`config.mk`:
```
export PLATFORM = ihp-sg13g2
export DESIGN_NAME = csr_counter_file
export DESIGN_NICKNAME = d
export VERILOG_FILES = /design/src/rtl/csr_pkg.sv /design/src/rtl/csr_counter.sv /design/src/rtl/csr_counter_file.sv
export SDC_FILE = /design/constraint.sdc
export NUM_CORES = 2
export LEC_CHECK = 0
export ABC_AREA = 1
export BUFFER_PORTS_ARGS = -buffer_cell sg13g2_buf_2
export CAP_MARGIN = 15
export CELL_PAD_IN_SITES_DETAIL_PLACEMENT = 2
export CELL_PAD_IN_SITES_GLOBAL_PLACEMENT = 2
export CORE_MARGIN = 20
export CORE_UTILIZATION = 35
export DETAILED_ROUTE_END_ITERATION = 10
export PLACE_DENSITY_LB_ADDON = 0.05
export SLEW_MARGIN = 5
export SYNTH_ARGS = -nofsm -noshare
export SYNTH_HDL_FRONTEND = slang
export SYNTH_HIERARCHICAL = 1
export SYNTH_SLANG_ARGS = --single-unit
export TNS_END_PERCENT = 5
```
`constraint.sdc`:
```
create_clock -name clock_i -period 5.6 [get_ports clock_i]
set_input_delay 1.12 -clock clock_i [delete_from_list [all_inputs] [get_ports clock_i]]
set_output_delay 1.12 -clock clock_i [all_outputs]
set_load 0.005 [all_outputs]
```
`src/rtl/csr_pkg.sv`:
```
// csr_pkg: shared CSR addresses, request types and read-modify-write helper
// for the counter/timer CSR file.
package csr_pkg;
    localparam logic [11:0] CSR_CYCLE         = 12'hC00;
    localparam logic [11:0] CSR_CYCLEH        = 12'hC80;
    localparam logic [11:0] CSR_MCYCLE        = 12'hB00;
    localparam logic [11:0] CSR_MCYCLEH       = 12'hB80;
    localparam logic [11:0] CSR_MCOUNTEREN    = 12'h306;
    localparam logic [11:0] CSR_MCOUNTINHIBIT = 12'h320;
    typedef enum logic [1:0] {
        CSR_NOP = 2'b00,
        CSR_RW  = 2'b01,
        CSR_RS  = 2'b10,
        CSR_RC  = 2'b11
    } csr_op_t;
    typedef enum logic [1:0] {
        PRIV_U = 2'd0,
        PRIV_S = 2'd1,
        PRIV_M = 2'd3
    } priv_mode_t;
    typedef struct packed {
        logic        valid;
        csr_op_t     op;
        logic [11:0] addr;
        logic [31:0] src;
        logic        src_is_zero;
    } csr_req_t;
    function automatic logic [31:0] csr_rmw(csr_op_t op, logic [31:0] old, logic [31:0] src);
        return op == CSR_RW ? src : op == CSR_RS ? (old | src) : op == CSR_RC ? (old & ~src) : old;
    endfunction
endpackage

```
`src/rtl/csr_counter.sv`:
```
// csr_counter: CNT_WIDTH event counter with inhibit and independent writes
// of the low and high 32-bit halves.
module csr_counter #(
    parameter int CNT_WIDTH = 64
) (
    input  logic                 clk_i,
    input  logic                 rst_i,
    input  logic                 inc_i,
    input  logic                 inhibit_i,
    input  logic                 wr_lo_i,
    input  logic                 wr_hi_i,
    input  logic [31:0]          wdata_i,
    output logic [CNT_WIDTH-1:0] cnt_o
);
    logic [CNT_WIDTH-1:0] cnt_q, cnt_d;
    // A half write freezes the other half for this cycle: no increment, no carry.
    always_comb begin
        cnt_d = wr_lo_i ? {cnt_q[CNT_WIDTH-1:32], wdata_i}
              : wr_hi_i ? {wdata_i[CNT_WIDTH-33:0], cnt_q[31:0]}
              : cnt_q + CNT_WIDTH'(inc_i && !inhibit_i);
    end
    always_ff @(posedge clk_i) begin
        if (rst_i) cnt_q <= '0;
        else cnt_q <= cnt_d;
    end
    assign cnt_o = cnt_q;
endmodule

```
`src/rtl/csr_counter_file.sv`:
```
// csr_counter_file: Zicsr counter/timer CSRs with HPM counters, time prescaler,
// counter inhibit and privilege/enable checks; reads are same-cycle, writes commit next edge.
module csr_counter_file
    import csr_pkg::*;
#(
    parameter int XLEN      = 32,
    parameter int CNT_WIDTH = 64,
    parameter int NUM_HPM   = 4,
    parameter int TIME_DIV  = 1
) (
    input  logic                                  clock_i,
    input  logic                                  reset_i,
    input  priv_mode_t                            priv_mode_i,
    input  logic                                  instr_retired_i,
    input  logic [(NUM_HPM > 0 ? NUM_HPM : 1)-1:0] hpm_event_i,
    input  logic                                  csr_valid_i,
    input  logic [1:0]                            csr_op_i,
    input  logic [11:0]                           csr_addr_i,
    input  logic [XLEN-1:0]                       csr_src_i,
    input  logic                                  csr_src_is_zero_i,
    output logic [XLEN-1:0]                       read_value_o,
    output logic                                  illegal_instr_exception_o
);
    localparam int          NUM_CNT  = NUM_HPM + 3;
    localparam logic [31:0] EN_MASK  = 32'((64'd1 << NUM_CNT) - 64'd1);
    localparam logic [31:0] INH_MASK = EN_MASK & ~32'h2;
    csr_req_t req;
    logic [4:0] idx;
    logic [11:0] base;
    logic ucnt, mcnt, is_en, is_inh, exists, wr_req, priv_bad, cen_bad, illegal, we, tick;
    logic [63:0] full;
    logic [31:0] old, wdata;
    logic [31:0] mcounteren_q, mcounteren_d, mcountinhibit_q, mcountinhibit_d, presc_q, presc_d;
    logic [CNT_WIDTH-1:0] time_q, time_d;
    logic [CNT_WIDTH-1:0] cnt_w [32];
    assign req = '{valid: csr_valid_i, op: csr_op_t'(csr_op_i), addr: csr_addr_i,
                   src: csr_src_i[31:0], src_is_zero: csr_src_is_zero_i};
    // Counter index is the low five address bits in both the user and machine windows.
    always_comb begin
        idx = req.addr[4:0];
        base = {req.addr[11:5], 5'b0};
        ucnt = (base == CSR_CYCLE || base == CSR_CYCLEH) && 32'(idx) < 32'(NUM_CNT);
        mcnt = (base == CSR_MCYCLE || base == CSR_MCYCLEH) && 32'(idx) < 32'(NUM_CNT) && idx != 5'd1;
        is_en = req.addr == CSR_MCOUNTEREN;
        is_inh = req.addr == CSR_MCOUNTINHIBIT;
        exists = ucnt || mcnt || is_en || is_inh;
        full = is_en ? {32'b0, mcounteren_q} : is_inh ? {32'b0, mcountinhibit_q}
             : (ucnt || mcnt) ? 64'(cnt_w[idx]) : 64'b0;
        old = req.addr[7] ? full[63:32] : full[31:0];
        wdata = csr_rmw(req.op, old, req.src);
        wr_req = req.valid && (req.op == CSR_RW || (req.op != CSR_NOP && !req.src_is_zero));
        priv_bad = req.addr[9:8] > priv_mode_i;
        cen_bad = priv_mode_i != PRIV_M && ucnt && !mcounteren_q[idx];
        illegal = req.valid && req.op != CSR_NOP
                && (!exists || priv_bad || (wr_req && req.addr[11:10] == 2'b11) || cen_bad);
        we = wr_req && !illegal;
    end
    assign read_value_o = req.valid ? XLEN'(old) : '0;
    assign illegal_instr_exception_o = illegal;
    always_comb begin
        tick = presc_q == 32'(TIME_DIV - 1);
        presc_d = tick ? '0 : presc_q + 32'd1;
        time_d = time_q + CNT_WIDTH'(tick);
        mcounteren_d = (we && is_en) ? (wdata & EN_MASK) : mcounteren_q;
        mcountinhibit_d = (we && is_inh) ? (wdata & INH_MASK) : mcountinhibit_q;
    end
    always_ff @(posedge clock_i) begin
        if (reset_i) begin
            presc_q <= '0;
            time_q <= '0;
            mcounteren_q <= '0;
            mcountinhibit_q <= '0;
        end else begin
            presc_q <= presc_d;
            time_q <= time_d;
            mcounteren_q <= mcounteren_d;
            mcountinhibit_q <= mcountinhibit_d;
        end
    end
    for (genvar c = 0; c < 32; c++) begin : g_cnt
        if (c == 1) begin : g_time
            assign cnt_w[c] = time_q;
        end else if (c < NUM_CNT) begin : g_ctr
            logic inc;
            if (c == 0) begin : g_cyc
                assign inc = 1'b1;
            end else if (c == 2) begin : g_ret
                assign inc = instr_retired_i;
            end else begin : g_hpm
                assign inc = hpm_event_i[c-3];
            end
            csr_counter #(.CNT_WIDTH(CNT_WIDTH)) u_ctr (
                .clk_i    (clock_i),
                .rst_i    (reset_i),
                .inc_i    (inc),
                .inhibit_i(mcountinhibit_q[c]),
                .wr_lo_i  (we && mcnt && idx == 5'(c) && !req.addr[7]),
                .wr_hi_i  (we && mcnt && idx == 5'(c) && req.addr[7]),
                .wdata_i  (wdata),
                .cnt_o    (cnt_w[c])
            );
        end else begin : g_none
            assign cnt_w[c] = '0;
        end
    end
endmodule

```
* Word level (Yosys, flattened, before mapping)
Cells that the tools add are included.
** Word-level totals
- Logic and storage cells :: 141
- Input bits :: 57
- Register bits :: 493
- Output and inout port bits :: 33
** Operators by class
- Multiplexer cells :: 25
- Reductions and logical operators :: 61
- Equality and inequality tests :: 23
- Add/sub/neg operators :: 8
- Bitwise operators :: 4
- Order comparisons :: 4
** Operator list (count)
- $mux W64 :: 11
- $add A64 B1 Y64 :: 7
- $mux W32 :: 11
- $bmux W64 S5 :: 1
- $logic_and A1 B1 Y1 :: 37
- $add A32 B1 Y32 const B :: 1
- $and A32 B32 Y32 :: 1
- $logic_not A32 Y1 :: 1
- $not A32 Y32 :: 1
- $or A32 B32 Y32 :: 1
- $eq A7 B7 Y1 const B :: 4
- $eq A12 B10 Y1 const B :: 2
- $eq A5 B3 Y1 const B :: 3
- $ne A2 B1 Y1 const B :: 6
- $logic_not A1 Y1 :: 11
- $eq A5 B2 Y1 const B :: 2
- $logic_or A1 B1 Y1 :: 9
- $eq A2 B2 Y1 const B :: 3
- $ge A6 B6 Y1 const B :: 1
- $lt A5 B6 Y1 const B :: 1
- $not A5 Y6 :: 1
- $bmux W1 S5 :: 1
- $logic_not A5 Y1 :: 1
- $lt A5 B3 Y1 const B :: 1
- 7 further kinds :: 7

* Logic depth before layout (Yosys ltp)
- Depth in word-level cells :: 19
- Gate-level depth with buffers :: 26
- Mapped depth without buffers :: 26

* Hierarchy
The synthesis kept the hierarchy.
** Modules (own cells, without submodules)
- csr_counter :: cells each 528, times used 6, area each 7222.5 um^2
- csr_counter_file :: cells each 1522, times used 1, area each 17533.0 um^2

* Least setup slack after synthesis
Ideal clock, no wire load.
- Path type :: in2out
- From :: input port csr_addr_i[0]
- To :: output port read_value_o[14]
- Slack :: 2.110 ns
- Required time :: 4.480 ns
- Stages on the path :: 12
- Arrival :: 2.370 ns
- Cell sequence :: inv_1 > nand2_1 > buf_1 > inv_1 > buf_1 > buf_1 > buf_1 > a21oi_1 > nand2_1 > nand3_1 > a21o_1 > nor2_1
** Between the ends
- Longest elaborated chain between the ends :: 9
** RTL lines
- start, declared :: line csr_counter_file.sv:18 : input logic [11:0] csr_addr_i,
- $not A5 Y6 (not written as such) / $lt A5 B3 Y1 (equally long branches) :: line csr_counter_file.sv:48, csr_counter_file.sv:42, csr_counter_file.sv:43
- $bmux W64 S5 / $logic_and A1 B1 Y1 (equally long branches) :: line csr_counter_file.sv:48, csr_counter_file.sv:43
- $mux W64 (not written as such) / $logic_and A1 B1 Y1 (equally long branches) :: line csr_counter_file.sv:48, csr_counter_file.sv:43
- $mux W64 (not written as such) / $logic_or A1 B1 Y1 (equally long branches) :: line csr_counter_file.sv:48 : : (ucnt || mcnt) ? 64'(cnt_w[idx]) : 64'b0;
- $mux W64 :: line csr_counter_file.sv:48
- $mux W64 :: line csr_counter_file.sv:47 : full = is_en ? {32'b0, mcounteren_q} : is_inh ? {32'b0, mcountinhibit_q}
- $mux W64 * :: line csr_counter_file.sv:47
- $mux W32 * :: line csr_counter_file.sv:49 : old = req.addr[7] ? full[63:32] : full[31:0];
- $mux W32 * :: line csr_counter_file.sv:58 : assign read_value_o = req.valid ? XLEN'(old) : '0;
- end, declared :: line csr_counter_file.sv:21 : output logic [XLEN-1:0] read_value_o,
Every way passes the cells marked *; elsewhere a longest branch is shown, timed or not. The select of a mux whose other input is x is not followed.

* Worst setup path in the final report
- From :: input port csr_addr_i[1]
- To :: output port read_value_o[13]
Same word-level chain as after synthesis.

==> flow_metrics.py <==
metrics = {
    "layout": {
        "multi_input_area_sq_um": 31770,
        "stdcell_count": 5530,
        "nNetsFinal": 5586,
        "drive_gt1_share_pct": 5.787,
        "syn_to_final_growth_pct": 15.38,
        "fillers": 12126,
        "antennaDiodeCount": 0,
        "seq_area_sq_um": 24150,
    },
    "logic_synthesis": {
        "yosysWarnings": 9,
        "yosys.area.top_type": "dfrbpq_1",
        "synthTopCellsByArea": "dfrbpq_1 40%, a22oi_1 10%, a21oi_1 8.6%, nand2_1 7.9%, inv_1 4.4%",
        "synth.top_cell.area_share_pct": 39.68,
        "syn_inst": 4690,
        "yosysSeqAreaShare_pct": 39.68,
        "ys.flop_type": "dfrbpq_1",
        "synth_seq_cells": 493,
        "syn_avg_cell_area_sq_um": 12.98,
        "ys_types": 34,
        "syn_area_sq_um": 60890,
    },
    "floorplan": {
        "row_count": 109,
        "die_h_um": 457.1,
        "start_util_pct": 35.47,
        "coreArea_sq_um": 171700,
        "tap_cells": 0,
        "io_pins": 90,
        "die_w_um": 457.1,
        "die_area_sq_um": 208900,
    },
    "timing": {
        "rsz0062_at_grt": "no",
        "timing.fmax_mhz": 209.4,
        "setup_viol": 0,
        "slew_headroom_pct": 55.63,
        "setup_tns_ns": 0,
        "slew_violations": 0,
        "skew_ns": 0.01344,
        "hold_viol_final": 0,
        "tightest_slew_ns": 1.112,
        "finalHoldWorstSlack_ns": 0.2932,
        "finalCriticalPeriod_ns": 4.775,
        "period_share_pct": 85.27,
        "fanout_violations": 1,
    },
    "critical_path": {
        "critPathCaptureType": "output port",
        "crit_fanout": 7,
        "max_stage_delay_ns": 0.46,
        "start_kind": "primary input",
        "path_class": "primary input to output port",
        "crit_arrival_ns": 3.66,
        "slowest_stage": "a221oi_1",
        "required_ns": 4.48,
        "crit_chain": "buf_2, nand2_1, inv_1, buf_1, buf_1, a22oi_1, a21o_1, and2_1, a221oi_1, and2_1, buf_2",
    },
    "clocking": {
        "cts-hold-fix-buffers": 0,
        "ctsResizeCount": 0,
        "clockBufferDepth": 3,
        "root_buffer": "buf_16",
        "clk_pin_slew_worst_paths_ns": 0.02,
        "clk-insertion-delay-late_ns": 0.35,
        "cts_tree": "done",
        "h-tree-depth": 4,
        "clock_sinks": 493,
        "postCtsSetupBuffers": 0,
        "numCtsBuffers": 79,
    },
    "pwr": {
        "ir_worst_vdd_mv": 4.270,
        "power.density_nw_per_um2": 120.4,
        "pwr-share-seq_pct": 56.6,
        "p_int_w": 0.006958,
        "pwr-share-clk_pct": 39.2,
        "power_frac_comb_pct": 4.2,
        "p_sw_w": 0.001496,
        "power_leakage_nw": 6393,
        "sw_frac_of_total_pct": 17.68,
        "power.total_w": 0.008460,
    },
    "min_path": {
        "hold_path.class": "register to register",
    },
    "global_route": {
        "grt_pass1_wl_mm": 312.2,
        "grt_max_degree": 17,
        "grt_pass1_vias": 37507,
        "grtUsageTotal_pct": 13.23,
        "grt-ovfl-total": 0,
        "antenna_found_initial": 0,
    },
    "detailed_routing": {
        "wl_per_cell_um": 39.33,
        "drt_iter0_markers": 2263,
        "drcViolationCount": 0,
        "drt_wl_total_mm": 217.5,
        "ant_nets": 0,
        "via_per_inst": 6.545,
        "drtPass1Iterations": 7,
        "vias": 36196,
    },
    "place": {
        "hpwl_mm": 179.0,
        "dp_cells": 5448,
        "portBuffers": 89,
        "place.gp.congestion": 0.5121,
    },
    "run_status": {
        "run_status": "finished with violations",
        "violations": "fanout limit",
    },
    "run": {
        "maxCapViolCount": 0,
    },
}
==> area by class of cell <==
type	count	area share, %
Clock buffer	82	5.263
Sequential cell	493	34.38
Multi-Input combinational cell	3407	45.22
Inverter	507	4.000
Timing Repair Buffer	546	6.030
Tie cell	495	5.113
==> critical path, delay by kind of cell <==
kind,cells,cell delay [ns]
AOI/OAI and AO/OA,3,0.76
buffers and inverters,5,1.07
and+or+nand+nor,3,0.71
==> power groups by stage <==
stage | registers, W | clock network (W) | logic (W)
6_report | 0.00479 | 0.00332 | 0.000356
2_1_floorplan | 0.00482 | 0 | 0.000161
4_1_cts | 0.00479 | 0.00335 | 0.000352
3_5_place_dp | 0.00483 | 0 | 0.000351
5_1_grt | 0.00478 | 0.00349 | 0.000397
3_3_place_gp | 0.00483 | 0 | 0.000348
==> per-layer routing <==
layer	global-route usage, %	vias to the layer above	wire [um]
Metal4	0.4367	8	8167
Metal2	31.91	17414	110900
Metal1	-	17949	-
Metal5	0	-	82
Metal3	21.57	825	98300
==> layout by cell type, fill, tap and decap left out, types with 64 or more instances in the layout <==
master	instances
nand2_1	664
a21oi_1	576
a22oi_1	565
tiehi	495
inv_1	493
dfrbpq_1	493
buf_1	425
nor2_1	353
nand3_1	279
o21ai_1	208
nor3_1	169
buf_2	116
xnor2_1	88
buf_16	81
nand4_1	69
nand2b_1	64
==> through the flow <==
step / cell area [sq um] / utilization, % / setup slack (ns)
finish: 70260 / 40.93 / 0.8247
global route: 70260 / 40.93 / 0.5058
CTS: 70260 / 40.93 / 0.7411
detailed placement: 66560 / 38.77 / 0.6281
global placement: 66560 / 38.77 / 0.6754
floorplan: 64430 / - / 2.110
==> sequential cells by signal, summed over array words and instances, names as in the netlist <==
name and count:
presc_q 32, mcountinhibit_q 6, mcounteren_q 7, g_cnt.g_ctr.u_ctr/cnt_o 384, time_q 64
==> final timing paths <==
check                                                     start                                     endpoint  slack (ns)  cells after the start
worst min-delay path                      presc_q[0]$_SDFF_PP0_                        presc_q[0]$_SDFF_PP0_        0.29                      1
worst min register to register            presc_q[0]$_SDFF_PP0_                        presc_q[0]$_SDFF_PP0_        0.29                      1
worst max register to register  mcountinhibit_q[2]$_SDFFE_PP0P_  g_cnt[2].g_ctr.u_ctr/cnt_o[63]$_SDFFE_PP0N_        1.48                     15
worst max-delay path                              csr_addr_i[1]                             read_value_o[13]        0.82                     11
==> cells in the mapped netlist, types with 64 or more instances <==
master and count:
a21oi_1 576, a22oi_1 565, buf_1 267, dfrbpq_1 493
inv_1 493, nand2_1 664, nand2b_1 64, nand3_1 279
nand4_1 69, nor2_1 353, nor3_1 169, o21ai_1 208
xnor2_1 88
==> cells by family after synthesis <==
group	after synthesis	share of synthesized area, %
xor gates and xnor gates	97	2.313
AOI/OAI and AO/OA	1387	22.62
DFF	493	39.68
and+or+nand+nor	1923	27.22
buffers and inverters	783	8.081
other	7	0.08346
(Power assumes the default switching activity.)
